[config.mk]
export PLATFORM = ihp-sg13g2
export DESIGN_NAME = rom_fetch_master_flat
export DESIGN_NICKNAME = d
export VERILOG_FILES = /design/src/rtl/rom_fetch_master_pkg.sv /design/src/rtl/AXI_master_intf.sv /design/src/rtl/rom_fetch_master_line_buf.sv /design/src/rtl/rom_fetch_master.sv /design/src/flat_wrapper.sv
export SDC_FILE = /design/constraint.sdc
export NUM_CORES = 1
export LEC_CHECK = 0
export BUFFER_PORTS_ARGS = -buffer_cell sg13g2_buf_2
export CAP_MARGIN = 30
export CELL_PAD_IN_SITES_DETAIL_PLACEMENT = 1
export CELL_PAD_IN_SITES_GLOBAL_PLACEMENT = 2
export CORE_UTILIZATION = 39
export DETAILED_ROUTE_END_ITERATION = 8
export PLACE_DENSITY_LB_ADDON = 0.08
export SLEW_MARGIN = 10
export SYNTH_ARGS = -nofsm -noshare
export SYNTH_HDL_FRONTEND = slang
export SYNTH_HIERARCHICAL = 1
export SYNTH_SLANG_ARGS = --single-unit
[constraint.sdc]
create_clock -name clk -period 2.8 [get_ports clk]
set_clock_uncertainty 0.05 [all_clocks]
set_input_delay 0.28 -clock clk [delete_from_list [all_inputs] [get_ports clk]]
set_output_delay 0.28 -clock clk [all_outputs]
set_load 0.1 [all_outputs]
[src/rtl/rom_fetch_master_pkg.sv]
`default_nettype none
// ---------------------------------------------------------------------------
// rom_fetch_master_pkg : shared AXI widths, line geometry and FSM state type
// rev 1.0
// ---------------------------------------------------------------------------
package rom_fetch_master_pkg;

   localparam int AXI_ID_BITS   = 4;
   localparam int AXI_ADDR_BITS = 32;
   localparam int AXI_DATA_BITS = 32;
   localparam int AXI_LEN_BITS  = 8;

   localparam logic [2:0] AXI_SIZE_WORD  = 3'b010;
   localparam logic [1:0] AXI_BURST_INCR = 2'b01;
   localparam logic [1:0] AXI_RESP_OKAY  = 2'b00;

   localparam int DEFAULT_BURST_LEN = 3;
   localparam int BEATS    = DEFAULT_BURST_LEN + 1;
   localparam int IDX_BITS = $clog2(BEATS);
   localparam int OFF_BITS = IDX_BITS + 2;

   localparam int IDLE_BIT = 0;
   localparam int AR_BIT   = 1;
   localparam int R_BIT    = 2;
   localparam int RESP_BIT = 3;

   typedef enum logic [3:0] {
      S_IDLE = 4'b0001,
      S_AR   = 4'b0010,
      S_R    = 4'b0100,
      S_RESP = 4'b1000
   } rom_fetch_state_t;

endpackage
`default_nettype wire

[src/rtl/AXI_master_intf.sv]
`default_nettype none
// ---------------------------------------------------------------------------
// AXI_master_intf : AXI4 bundle with master/slave views
// rev 1.0
// ---------------------------------------------------------------------------
interface AXI_master_intf;
   import rom_fetch_master_pkg::*;

   logic [AXI_ID_BITS-1:0]     arid;
   logic [AXI_ADDR_BITS-1:0]   araddr;
   logic [AXI_LEN_BITS-1:0]    arlen;
   logic [2:0]                 arsize;
   logic [1:0]                 arburst;
   logic                       arvalid;
   logic                       arready;

   logic [AXI_ID_BITS-1:0]     rid;
   logic [AXI_DATA_BITS-1:0]   rdata;
   logic [1:0]                 rresp;
   logic                       rlast;
   logic                       rvalid;
   logic                       rready;

   logic [AXI_ID_BITS-1:0]     awid;
   logic [AXI_ADDR_BITS-1:0]   awaddr;
   logic [AXI_LEN_BITS-1:0]    awlen;
   logic [2:0]                 awsize;
   logic [1:0]                 awburst;
   logic                       awvalid;
   logic                       awready;

   logic [AXI_DATA_BITS-1:0]   wdata;
   logic [AXI_DATA_BITS/8-1:0] wstrb;
   logic                       wlast;
   logic                       wvalid;
   logic                       wready;

   logic [AXI_ID_BITS-1:0]     bid;
   logic [1:0]                 bresp;
   logic                       bvalid;
   logic                       bready;

   modport master (
      output arid, araddr, arlen, arsize, arburst, arvalid, input arready,
      input  rid, rdata, rresp, rlast, rvalid, output rready,
      output awid, awaddr, awlen, awsize, awburst, awvalid, input awready,
      output wdata, wstrb, wlast, wvalid, input wready,
      input  bid, bresp, bvalid, output bready
   );

   modport slave (
      input  arid, araddr, arlen, arsize, arburst, arvalid, output arready,
      output rid, rdata, rresp, rlast, rvalid, input rready,
      input  awid, awaddr, awlen, awsize, awburst, awvalid, output awready,
      input  wdata, wstrb, wlast, wvalid, output wready,
      output bid, bresp, bvalid, input bready
   );

endinterface
`default_nettype wire

[src/rtl/rom_fetch_master_line_buf.sv]
`default_nettype none
// ---------------------------------------------------------------------------
// fetch_line_buf : one-line instruction buffer with tag compare and read mux
// rev 1.0
// ---------------------------------------------------------------------------
module fetch_line_buf
   import rom_fetch_master_pkg::*;
#(
   parameter int IDX_W = IDX_BITS,
   parameter int TAG_W = 32 - OFF_BITS
) (
   input  logic             clk,
   input  logic             rst,
   input  logic             we,
   input  logic [IDX_W-1:0] wr_idx,
   input  logic [31:0]      wr_data,
   input  logic             tag_load,
   input  logic [TAG_W-1:0] tag_in,
   input  logic             set_valid,
   input  logic             clr_valid,
   input  logic [TAG_W-1:0] lookup_tag,
   input  logic [IDX_W-1:0] rd_idx,
   output logic             hit,
   output logic [31:0]      rd_data,
   output logic [TAG_W-1:0] tag_r
);

   logic [31:0] line_mem [2**IDX_W];
   logic        line_valid;

   always_ff @(posedge clk) begin
      if (rst) begin
         line_valid <= 1'b0;
         tag_r      <= '0;
      end else begin
         if (clr_valid)
            line_valid <= 1'b0;
         else if (set_valid)
            line_valid <= 1'b1;
         if (tag_load)
            tag_r <= tag_in;
      end
   end

   // Data storage needs no reset: it is only visible once line_valid is set.
   always_ff @(posedge clk) begin
      if (we)
         line_mem[wr_idx] <= wr_data;
   end

   assign hit     = line_valid && (lookup_tag == tag_r);
   assign rd_data = line_mem[rd_idx];

endmodule
`default_nettype wire

[src/rtl/rom_fetch_master.sv]
`default_nettype none
// ---------------------------------------------------------------------------
// rom_fetch_master : instruction fetch to AXI INCR line-burst read master
// rev 1.0
// ---------------------------------------------------------------------------
module rom_fetch_master
   import rom_fetch_master_pkg::*;
#(
   parameter logic [AXI_ID_BITS-1:0]  ARID_VAL  = '0,
   parameter logic [AXI_LEN_BITS-1:0] BURST_LEN = AXI_LEN_BITS'(DEFAULT_BURST_LEN)
) (
   input  logic                 clk,
   input  logic                 rst,
   AXI_master_intf.master       master,
   input  logic                 core_req,
   input  logic [31:0]          core_addr,
   input  logic                 core_flush,
   output logic [31:0]          core_rdata,
   output logic                 core_stall,
   output logic                 core_err
);

   localparam int BEATS_P = int'(BURST_LEN) + 1;
   localparam int IDX_W   = $clog2(BEATS_P);
   localparam int OFF_W   = IDX_W + 2;
   localparam int TAG_W   = 32 - OFF_W;

   rom_fetch_state_t state;
   logic [IDX_W-1:0] beat_cnt;
   logic             err_r;
   logic             flush_pend;

   logic [TAG_W-1:0] tag;
   logic [TAG_W-1:0] tag_r;
   logic [IDX_W-1:0] idx;
   logic             hit;
   logic [31:0]      line_word;
   logic             in_idle, in_ar, in_r, in_resp;
   logic             miss_start, keep_line;
   logic             unused_inputs;

   assign tag     = core_addr[31:OFF_W];
   assign idx     = core_addr[OFF_W-1:2];
   assign in_idle = state[IDLE_BIT];
   assign in_ar   = state[AR_BIT];
   assign in_r    = state[R_BIT];
   assign in_resp = state[RESP_BIT];

   assign miss_start = in_idle & core_req & ~hit;
   // A flush seen at any point of the fill keeps the returned line out of the buffer.
   assign keep_line  = ~err_r & ~flush_pend & ~core_flush;

   always_ff @(posedge clk) begin
      if (rst) begin
         state      <= S_IDLE;
         beat_cnt   <= '0;
         err_r      <= 1'b0;
         flush_pend <= 1'b0;
      end else begin
         case (state)
            S_IDLE: begin
               if (miss_start) begin
                  state      <= S_AR;
                  beat_cnt   <= '0;
                  err_r      <= 1'b0;
                  flush_pend <= 1'b0;
               end
            end
            S_AR: begin
               if (core_flush)
                  flush_pend <= 1'b1;
               if (master.arready)
                  state <= S_R;
            end
            S_R: begin
               if (core_flush)
                  flush_pend <= 1'b1;
               if (master.rvalid) begin
                  beat_cnt <= beat_cnt + 1'b1;
                  err_r    <= err_r | (master.rresp != AXI_RESP_OKAY);
                  if (master.rlast)
                     state <= S_RESP;
               end
            end
            S_RESP: begin
               state      <= S_IDLE;
               flush_pend <= 1'b0;
            end
            default: state <= S_IDLE;
         endcase
      end
   end

   fetch_line_buf #(
      .IDX_W (IDX_W),
      .TAG_W (TAG_W)
   ) u_line_buf (
      .clk        (clk),
      .rst        (rst),
      .we         (in_r & master.rvalid),
      .wr_idx     (beat_cnt),
      .wr_data    (master.rdata),
      .tag_load   (miss_start),
      .tag_in     (tag),
      .set_valid  (in_resp & keep_line),
      .clr_valid  ((in_idle & core_flush) | miss_start | (in_resp & ~keep_line)),
      .lookup_tag (tag),
      .rd_idx     (idx),
      .hit        (hit),
      .rd_data    (line_word),
      .tag_r      (tag_r)
   );

   assign core_stall = miss_start | in_ar | in_r;
   assign core_err   = in_resp & err_r;
   assign core_rdata = ((in_idle & core_req & hit) | (in_resp & ~err_r)) ? line_word : 32'd0;

   assign master.arid    = ARID_VAL;
   assign master.araddr  = {tag_r, {OFF_W{1'b0}}};
   assign master.arlen   = BURST_LEN;
   assign master.arsize  = AXI_SIZE_WORD;
   assign master.arburst = AXI_BURST_INCR;
   assign master.arvalid = in_ar;
   assign master.rready  = in_r;

   assign master.awid    = '0;
   assign master.awaddr  = '0;
   assign master.awlen   = '0;
   assign master.awsize  = '0;
   assign master.awburst = '0;
   assign master.awvalid = 1'b0;
   assign master.wdata   = '0;
   assign master.wstrb   = '0;
   assign master.wlast   = 1'b0;
   assign master.wvalid  = 1'b0;
   assign master.bready  = 1'b0;

   assign unused_inputs = &{1'b0, master.rid, master.awready, master.wready,
                            master.bid, master.bresp, master.bvalid, core_addr[1:0]};

endmodule
`default_nettype wire

[src/flat_wrapper.sv]
// flat-port wrapper written by rule: the top's interface ports become plain ports
module rom_fetch_master_flat import rom_fetch_master_pkg::*;
#(
   parameter logic [AXI_ID_BITS-1:0]  ARID_VAL  = '0,
   parameter logic [AXI_LEN_BITS-1:0] BURST_LEN = AXI_LEN_BITS'(DEFAULT_BURST_LEN)
)
  (clk, rst, core_req, core_addr, core_flush, core_rdata, core_stall, core_err, master_arid, master_araddr, master_arlen, master_arsize, master_arburst, master_arvalid, master_arready, master_rid, master_rdata, master_rresp, master_rlast, master_rvalid, master_rready, master_awid, master_awaddr, master_awlen, master_awsize, master_awburst, master_awvalid, master_awready, master_wdata, master_wstrb, master_wlast, master_wvalid, master_wready, master_bid, master_bresp, master_bvalid, master_bready);
  AXI_master_intf master_i ();
  input  logic clk;
  input  logic rst;
  input  logic core_req;
  input  logic [31:0] core_addr;
  input  logic core_flush;
  output logic [31:0] core_rdata;
  output logic core_stall;
  output logic core_err;
  output wire logic [$bits(master_i.arid)-1:0] master_arid;
  output wire logic [$bits(master_i.araddr)-1:0] master_araddr;
  output wire logic [$bits(master_i.arlen)-1:0] master_arlen;
  output wire logic [$bits(master_i.arsize)-1:0] master_arsize;
  output wire logic [$bits(master_i.arburst)-1:0] master_arburst;
  output wire logic [$bits(master_i.arvalid)-1:0] master_arvalid;
  input wire logic [$bits(master_i.arready)-1:0] master_arready;
  input wire logic [$bits(master_i.rid)-1:0] master_rid;
  input wire logic [$bits(master_i.rdata)-1:0] master_rdata;
  input wire logic [$bits(master_i.rresp)-1:0] master_rresp;
  input wire logic [$bits(master_i.rlast)-1:0] master_rlast;
  input wire logic [$bits(master_i.rvalid)-1:0] master_rvalid;
  output wire logic [$bits(master_i.rready)-1:0] master_rready;
  output wire logic [$bits(master_i.awid)-1:0] master_awid;
  output wire logic [$bits(master_i.awaddr)-1:0] master_awaddr;
  output wire logic [$bits(master_i.awlen)-1:0] master_awlen;
  output wire logic [$bits(master_i.awsize)-1:0] master_awsize;
  output wire logic [$bits(master_i.awburst)-1:0] master_awburst;
  output wire logic [$bits(master_i.awvalid)-1:0] master_awvalid;
  input wire logic [$bits(master_i.awready)-1:0] master_awready;
  output wire logic [$bits(master_i.wdata)-1:0] master_wdata;
  output wire logic [$bits(master_i.wstrb)-1:0] master_wstrb;
  output wire logic [$bits(master_i.wlast)-1:0] master_wlast;
  output wire logic [$bits(master_i.wvalid)-1:0] master_wvalid;
  input wire logic [$bits(master_i.wready)-1:0] master_wready;
  input wire logic [$bits(master_i.bid)-1:0] master_bid;
  input wire logic [$bits(master_i.bresp)-1:0] master_bresp;
  input wire logic [$bits(master_i.bvalid)-1:0] master_bvalid;
  output wire logic [$bits(master_i.bready)-1:0] master_bready;
  assign master_arid = master_i.arid;
  assign master_araddr = master_i.araddr;
  assign master_arlen = master_i.arlen;
  assign master_arsize = master_i.arsize;
  assign master_arburst = master_i.arburst;
  assign master_arvalid = master_i.arvalid;
  assign master_i.arready = master_arready;
  assign master_i.rid = master_rid;
  assign master_i.rdata = master_rdata;
  assign master_i.rresp = master_rresp;
  assign master_i.rlast = master_rlast;
  assign master_i.rvalid = master_rvalid;
  assign master_rready = master_i.rready;
  assign master_awid = master_i.awid;
  assign master_awaddr = master_i.awaddr;
  assign master_awlen = master_i.awlen;
  assign master_awsize = master_i.awsize;
  assign master_awburst = master_i.awburst;
  assign master_awvalid = master_i.awvalid;
  assign master_i.awready = master_awready;
  assign master_wdata = master_i.wdata;
  assign master_wstrb = master_i.wstrb;
  assign master_wlast = master_i.wlast;
  assign master_wvalid = master_i.wvalid;
  assign master_i.wready = master_wready;
  assign master_i.bid = master_bid;
  assign master_i.bresp = master_bresp;
  assign master_i.bvalid = master_bvalid;
  assign master_bready = master_i.bready;
  rom_fetch_master #(.ARID_VAL(ARID_VAL), .BURST_LEN(BURST_LEN)) u_core (.clk(clk), .rst(rst), .master(master_i), .core_req(core_req), .core_addr(core_addr), .core_flush(core_flush), .core_rdata(core_rdata), .core_stall(core_stall), .core_err(core_err));
endmodule
### After elaboration in Yosys (flattened, before gate mapping)

Memory sizes are Yosys's and may differ from the RTL's.
Cells that the tools add are included.

* bits in registers: 37
* bits in latches: 0
* memory bits (writable): 128
* memory bits (read-only): 0
* input port bits: 86
* output and inout port bits: 174
* logic and storage cells: 65
* memories: 1

* add/subtract/negate cells: 1
* multipliers: 0
* divide/modulo/power cells: 0
* magnitude comparators: 0
* equal/unequal tests: 10
* shift-type cells: 0
* mux-type cells: 16
* bitwise operators: 22
* reduce and logical (&&, ||, !) cells: 9

Memories
* u_core.u_line_buf.line_mem: words 4, width 32, read ports 1, clocked after memory_dff 0, wr ports 1, RTL line rom_fetch_master_line_buf.sv:28 `logic [31:0] line_mem [2**IDX_W];`

Operators with widths (number)
* 2-to-1 mux 32 bit: 1
* equality test 28 bit: 1
* 2-to-1 mux 4 bit: 4
* one-hot mux 4 bit (3 select lines): 1
* AND 1 bit: 11
* != test 2 bit, second input constant: 3
* bitwise OR 1 bit: 6
* AND reduction 3 bit: 2
* 2-to-1 mux 1 bit: 5
* NOT 1 bit: 5
* equality test 4 x 1 -> 1 bit, second input constant: 1
* equality test 4 x 2 -> 1 bit, second input constant: 1
* equality test 4 x 3 -> 1 bit, second input constant: 1
* equality test 4 bit, second input constant: 1
* 2-to-1 mux 2 bit: 2
* != test 2 x 1 -> 1 bit, second input constant: 2
* one-hot mux 2 bit (2 select lines): 1
* AND reduction 4 bit: 1
* nonzero test 2 bit: 2
* OR reduction 2 bit: 2
* one-hot mux 1 bit (3 select lines): 1
* nonzero test 3 bit: 1
* adder 2 x 1 -> 2 bit, second input constant: 1
* one-hot mux 1 bit (2 select lines): 1
* logical AND 1 bit: 1

### Depth between registers and ports, before layout

Gate-level depths: netlist of the first run.

* word-level depth: 7
* mapped depth: 10
* depth with buffers taken out: 8

### By module

The synthesis of the first run kept the hierarchy.

By module, submodules not included
* fetch_line_buf: times used 1, cells an instance 479, area each 12938.5 µm², seq. area each 7691.2 µm²
* rom_fetch_master: times used 1, cells an instance 213, area each 2115.5 µm², seq. area each 391.9 µm²

### Worst setup path before layout of the first run

OpenSTA, ideal clock, no wires.

* path kind: register to output
* start point: reg u_core.u_line_buf.tag_r[0]
* end point: out core_rdata[10]
* data arrival time: 1771 ps
* data required time: 2470 ps
* slack: 699 ps
* stages on the path, launching flop included: 10
* path buffers: 2
* path through: dfrbpq_1 -> xor2_1 -> nor4_1 -> nand4_1 -> nor4_1 -> nand2_1 -> o21ai_1 -> buf_2 -> buf_8 -> and2_1

* word-level cells in the longest chain between the ends: 5

RTL lines
* from (decl): RTL line rom_fetch_master_line_buf.sv:25 `output logic [TAG_W-1:0] tag_r`
* from (signal assigned): RTL line rom_fetch_master_line_buf.sv:41 `tag_r <= tag_in;`
* equality test 28 bit: RTL line rom_fetch_master_line_buf.sv:51 `assign hit = line_valid && (lookup_tag == tag_r);`
* logical AND 1 bit: RTL line rom_fetch_master_line_buf.sv:51
* net u_core.hit: RTL line rom_fetch_master.sv:36 `logic hit;`
* AND 1 bit: RTL line rom_fetch_master.sv:116 `assign core_rdata = ((in_idle & core_req & hit) | (in_resp & ~err_r)) ? line_word : 32'd0;`
* bitwise OR 1 bit: RTL line rom_fetch_master.sv:116
* 2-to-1 mux 32 bit: RTL line rom_fetch_master.sv:116
* to (decl): RTL line flat_wrapper.sv:14 `output logic [31:0] core_rdata;`

The timed path passes the listed nets, and every way through them passes these cells.

### Worst setup path after layout of the first run

* start point: reg u_core.u_line_buf.tag_r[26]
* end point: out core_rdata[21]

Same word-level chain as after synthesis.

==> metrics, run 1 <==
Final setup violation count=0; Wirelength per Cell=30.4 µm; R2R setup slack=0.78 ns; Clk pin slew, worst setup/hold paths=~0.030 ns; Fin Setup TNS=0 ns; minimum clock period=about 2.5 ns; drt pass-1 iters=4; crit path buf inv count=3; Std-Cell Rows=51; Horiz. Die Dim=231 µm; Slew Viols, Final=0; VDD IR max=3.01 mV; Clock Path Buffers=3; WL final=32200 µm; Arrival @ worst endpoint=2.17 ns; DP Wirelength=25400 µm; Ys Warns=5; CP top delay family=simple AND/OR/NAND/NOR gates; H-tree lvl count=5; Antenna diodes=0; Simple-Gate Fraction of Synth Area=under 10%; Compound-Gate Fraction of Synth Area=2.71%; ANT nets after route=0; P per Cell Area=approximately 340 nW/µm²; CP Cell Sequence=xor2_1 > nor4_1 > nand4_1 > nor4_2 > nand2_1 > o21ai_1 > buf_2 > buf_1 > and2_1 > buf_2; fin cells=1057; register area share after synthesis=53.7%; Post-Syn Area=approximately 15000 µm²; Synth-to-Final Area Change=27.5%; Leakage=1190 nW; Initial Utilization=39.9%; Root Driver=buf_8; area of the die=approximately 54000 µm²; total of max-cap violations=0; fraction of layout cells with a size suffix above 1=about a fifth; pins over their fanout limit=1; Clk Latency, worst-skew pair=0.37 ns; XOR/XNOR Fraction of Synth Area=2.80%; global-route wire length before repair=48200 µm; violated checks=fanout limit; vias in the first global route=approximately 6300; total power=6.53 mW; largest family of logic cells by synthesized area=multiplexers; CP most frequent cell=buf_2; proportion of synthesized area in mux cells=23.6%; TritonCTS Buffers=49; synthesized flop and latch total=165; CTS tree=done; final period utilization=89.2%; DR iter-0 viols=197; Final Cell Area=19200 µm²; total congestion overflow=0; Placed Area=17600 µm²; CP Capture Type=output port; DIE HEIGHT=231 µm; clock sinks=165; WP data required=2.47 ns; largest net degree at the start of global routing=17; Post-layout nets=around 1100; highest clock rate=around 400 MHz; startpoint types=flop; RSZ-0062 raised after global routing=no; hold crit path type=primary input to flop; Yosys cell types=34; num tapcells=0; CP max stage cell=nand4_1; boundary pin count=260; port bufs=approximately 130; Final Hold Viols=0; status=finished, violations left; main flop type after synthesis=dfrbpq_1; mean post-synth cell area=between 20 and 25 µm²; Slew @ Worst Pin=0.582 ns; CP max stage delay=0.25 ns; DR vias/cell=5.16; global-route usage over all layers=~7.9%; Core Region=37800 µm²; crit path kind=flop to output port; GPL Wtd Cong=0.577; vias=5454; Residual DRC=0; initial antenna violation count=0; Relative slew margins=approximately three quarters; Post-Synthesis Cells=692; CP Max Fanout=4; cell count after placement=999
-- synthesized netlist by cell type, types with 3 or more instances --
master	instances	area share [%]
dfrbpq_1	165	54
mux2_1	124	15
buf_1	122	5.9
and2_1	35	2.1
nand2_1	33	1.6
a21oi_1	32	1.9
mux4_1	32	8.1
nand2b_1	30	1.8
xor2_1	20	1.9
buf_8	10	1.6
buf_2	9	0.54
o21ai_1	9	0.54
xnor2_1	9	0.87
nor4_1	8	0.58
nor2_1	7	0.34
buf_4	6	0.58
nand3_1	6	0.36
inv_1	4	0.14
mux2_2	4	0.53
nor3_1	4	0.24
nand4_1	3	0.22
nor2b_1	3	0.18
-- per-stage QoR --
step	util, %	hold slack (ns)	setup slack, ns
finish	50.8	0.0482	0.303
global route	50.8	0.0316	0.0578
CTS	50.8	0.0321	0.119
detailed placement	46.6	0.260	0.141
global placement	46.6	0.258	0.204
floorplan	-	0.235	0.699
-- final cells by class --
cell class	count	area (µm²)
clock buffer	49	1500
clock inverter	5	27.2
fill	2420	18600
inverter	7	50.8
multi-input combinational	370	5620
sequential	165	8080
tie	275	2000
timing repair buffer	186	1910
-- worst register-to-register path, stage delays in order, from the launching register on --
cell and delay (ns):
dfrbpq_1 0.20, xor2_1 0.11, nor4_1 0.24, nand4_1 0.25, nor4_2 0.19, nand3b_1 0.21
inv_2 0.09, buf_1 0.16, buf_1 0.17, nand2b_1 0.11, a21oi_1 0.09
-- routing by layer --
metal / vias to the layer above / part of all wire, % / global-route usage [%] / routed length [µm]
Metal5: - / 0.022 / 0 / 7
Metal4: 2 / 0.46 / 0.0728 / 149
Metal3: 29 / 44 / 12.6 / 14200
Metal2: 2524 / 55 / 19.7 / 17800
Metal1: 2899 / - / - / -
-- report_power, final --
group | internal [mW] | total [mW] | switching (mW)
sequential | 3.31 | 3.34 | 0.0377
combinational | 0.169 | 0.696 | 0.527
clock | 1.70 | 2.49 | 0.788
total | 5.18 | 6.53 | 1.35
-- logic make-up (layout without fill, tap and decap cells) --
kind of cell | after synthesis | count (layout)
xor+xnor | 29 | 29
other cells | 3 | 275
buf+inv | 154 | 247
mux | 160 | 160
flops | 165 | 165
compound gates | 44 | 44
simple gates | 137 | 137
-- placed cells by master, fill, tap and decap left out, types with 2 or more instances in the layout --
cell	instances
a21oi_1	32
a22oi_1	2
and2_1	35
buf_1	42
buf_16	24
buf_2	135
buf_8	33
dfrbpq_1	165
inv_1	9
inv_4	2
mux2_1	124
mux2_2	4
mux4_1	32
nand2_1	33
nand2b_1	30
nand3_1	6
nand3b_1	2
nand4_1	3
nor2_1	7
nor2b_1	3
nor3_1	4
nor3_2	2
nor4_1	7
nor4_2	2
o21ai_1	9
tiehi	169
tielo	106
xnor2_1	9
xor2_1	20
-- registers in the layout (all words and copies together), names as in the netlist --
signal and cells:
u_core/u_line_buf/tag_r 28, u_core/u_line_buf/line_mem 128, u_core/err_r 1, u_core/state 4, u_core/u_line_buf/line_valid 1, u_core/beat_cnt 2, u_core/flush_pend 1
-- worst paths after layout --
path,start,to,cells after the start
hold reg to reg,u_core/u_line_buf/line_mem[0][22],u_core/u_line_buf/line_mem[0][22],1
setup reg to reg,u_core/u_line_buf/tag_r[26],u_core/u_line_buf/tag_r[5],10
hold / removal,core_addr[22],u_core/u_line_buf/tag_r[18],3
setup / recovery,u_core/u_line_buf/tag_r[26],core_rdata[21],10
-- repair_timing --
action,in CTS,in global routing
setup buffers,3,0
endpoints found under the hold margin,2,0
pin swaps,0,0
endpoints found under the setup margin,29,21
gates resized for setup,1,1
hold buffers,1,0
Note: power is estimated with default switching activity, not from simulation.
==> run 2, diff against run 1 <==
--- a/config.mk
+++ b/config.mk
@@ -5,10 +5,12 @@
 export SDC_FILE = /design/constraint.sdc
 export NUM_CORES = 1
 export LEC_CHECK = 0
+export ABC_CLOCK_PERIOD_IN_PS = 2800
 export BUFFER_PORTS_ARGS = -buffer_cell sg13g2_buf_2
 export CAP_MARGIN = 30
 export CELL_PAD_IN_SITES_DETAIL_PLACEMENT = 1
 export CELL_PAD_IN_SITES_GLOBAL_PLACEMENT = 2
+export CORE_MARGIN = 20
 export CORE_UTILIZATION = 39
 export DETAILED_ROUTE_END_ITERATION = 8
 export PLACE_DENSITY_LB_ADDON = 0.08
==> metrics, run 2 (same netlist as run 1, synthesis figures left out) <==
Relative slew margins=82.3% (+5.5 points); largest net degree at the start of global routing=17 (unchanged); ANT nets after route=0 (unchanged); Final Hold Viols=0 (unchanged); Residual DRC=0 (unchanged); minimum clock period=2.51 ns (+0.0160 ns); num tapcells=0 (unchanged); Clk pin slew, worst setup/hold paths=0.03 ns (about the same); VDD IR max=4.93 mV (+64%); Leakage=1200 nW (+0.84%); initial antenna violation count=0 (unchanged); Clock Path Buffers=3 (unchanged); DP Wirelength=25900 µm (+2.1%); global-route wire length before repair=48800 µm (+1.3%); Reg with most FFs=u_core/u_line_buf/line_mem; Metal3 WL post-DR=14700 µm (+3.2%); WL final=32800 µm (+1.8%); RSZ-0062 raised after global routing=no; fin cells=1057 (unchanged); Root Driver=buf_8; startpoint types=flop; Slew Viols, Final=0 (unchanged); DR iter-0 viols=190 (-3.6%); hold crit path type=primary input to flop; Core Region=37800 µm² (unchanged); cell count after placement=1001 (+0.20%); pins over their fanout limit=1 (unchanged); boundary pin count=260 (unchanged); Slew @ Worst Pin=0.443 ns (-0.138 ns); crit path kind=flop to output port; port bufs=134 (unchanged); highest clock rate=398 MHz (-0.64%); # hold bufs at CTS=0 (-1); H-tree lvl count=5 (unchanged); Horiz. Die Dim=236 µm (+2.2%); DIE HEIGHT=236 µm (+2.2%); violated checks=fanout limit; Clk Latency, worst-skew pair=0.37 ns (about the same); total power=6.53 mW (about the same); Initial Utilization=39.9% (unchanged); CP max stage cell=nand4_1; area of the die=55900 µm² (+4.4%); Fin Setup TNS=0 ns (unchanged); CTS tree=done; total of max-cap violations=0 (unchanged); leading registers by flop count=u_core/u_line_buf/line_mem: 128 flops, u_core/u_line_buf/tag_r: 28 flops, u_core/state: 4 flops; drt pass-1 iters=4 (unchanged); status=finished, violations left; CP Capture Type=output port; CP Cell Sequence=xor2_1 > nor4_1 > nand4_1 > nor4_2 > nand2_1 > o21ai_1 > buf_8 > buf_1 > and2_1 > buf_2; CP Max Fanout=8 (+4); vias in the first global route=6411 (+1.1%); Post-layout nets=1140 (unchanged); CP max stage delay=0.26 ns (about the same); Std-Cell Rows=51 (unchanged); DR WL Metal4=170 µm (+14%); fraction of layout cells with a size suffix above 1=18.7% (-0.57 points); WP data required=2.47 ns (about the same); clock sinks=165 (unchanged); Synth-to-Final Area Change=25.7%; commonest non-fill, non-tap cells in the layout=169 x tiehi, 165 x dfrbpq_1, 134 x buf_2; Antenna diodes=0 (unchanged); vias=5446 (-0.15%); max FFs per register=128 (unchanged); WL Metal2=17900 µm (+0.66%); P per Cell Area=345 nW/µm² (+1.4%); GPL Wtd Cong=0.594 (+3.1%); global-route usage over all layers=7.77% (-0.15 points); Final setup violation count=0 (unchanged); total congestion overflow=0 (unchanged); most common cell after layout, fill and taps aside=tiehi; TritonCTS Buffers=49 (unchanged); Wirelength per Cell=31.0 µm (+1.8%); Arrival @ worst endpoint=2.18 ns (about the same); final period utilization=89.7% (+0.57 points); DR vias/cell=5.15 (-0.15%)
-- run 2: what timing repair did --
action	4_1_cts	5_1_grt
cloned	0	0
gates resized for setup	0	2
setup buffers	2	0
endpoints found under the setup margin	29	31
pin swaps	0	1
-- run 2: power by group --
part | switching (mW) | total (mW) | internal [mW]
logic | 0.529 | 0.698 | 0.169
clock network | 0.785 | 2.49 | 1.70
registers | 0.0379 | 3.35 | 3.31
-- run 2: layout make-up --
type	count	area, µm²
clock inverters	5	27.2
repair buffers	186	1630
inverters	7	50.8
multi-input cells	370	5630
clock buffers	49	1500
tie cells	275	2000
fillers	2421	18800
flip-flops and latches	165	8080
-- run 2: stage by stage --
stage / utilization (%) / hold WS, ns / cell area [µm²] / setup slack, ns
after floorplan: - / 0.235 / 17000 / 0.699
after global placement: 45.9 / 0.258 / 17300 / 0.220
after detailed placement: 45.9 / 0.260 / 17300 / 0.152
after CTS: 50.0 / 0.0242 / 18900 / 0.100
after global routing: 50.1 / 0.0186 / 18900 / 0.0767
final: 50.1 / 0.0420 / 18900 / 0.287
-- run 2: path summary, 6_finish.rpt --
path / startpoint / endpoint / slack, ns / cells past startpoint
hold / removal: rst / u_core/u_line_buf/tag_r[14] / 0.04 / 2
setup / recovery: u_core/u_line_buf/tag_r[2] / core_rdata[3] / 0.29 / 10
setup reg to reg: u_core/u_line_buf/tag_r[2] / u_core/u_line_buf/tag_r[18] / 0.77 / 11
hold reg to reg: u_core/u_line_buf/line_mem[2][24] / u_core/u_line_buf/line_mem[2][24] / 0.27 / 1
-- run 2: metal layers --
metal	global-route usage, %	part of all wire, %
Metal5	0	0
Metal3	12.6	45
Metal4	0.0629	0.52
Metal2	19.0	55
-- run 2: worst max-delay path, delay by kind of cell (launching register included) --
kind / cells / cell delay [ns]
flip-flops: 1 / 0.20
XOR/XNOR: 1 / 0.12
AND/OR/NAND/NOR: 5 / 0.90
buffers and inverters: 3 / 0.49
AO/OA/AOI/OAI: 1 / 0.08
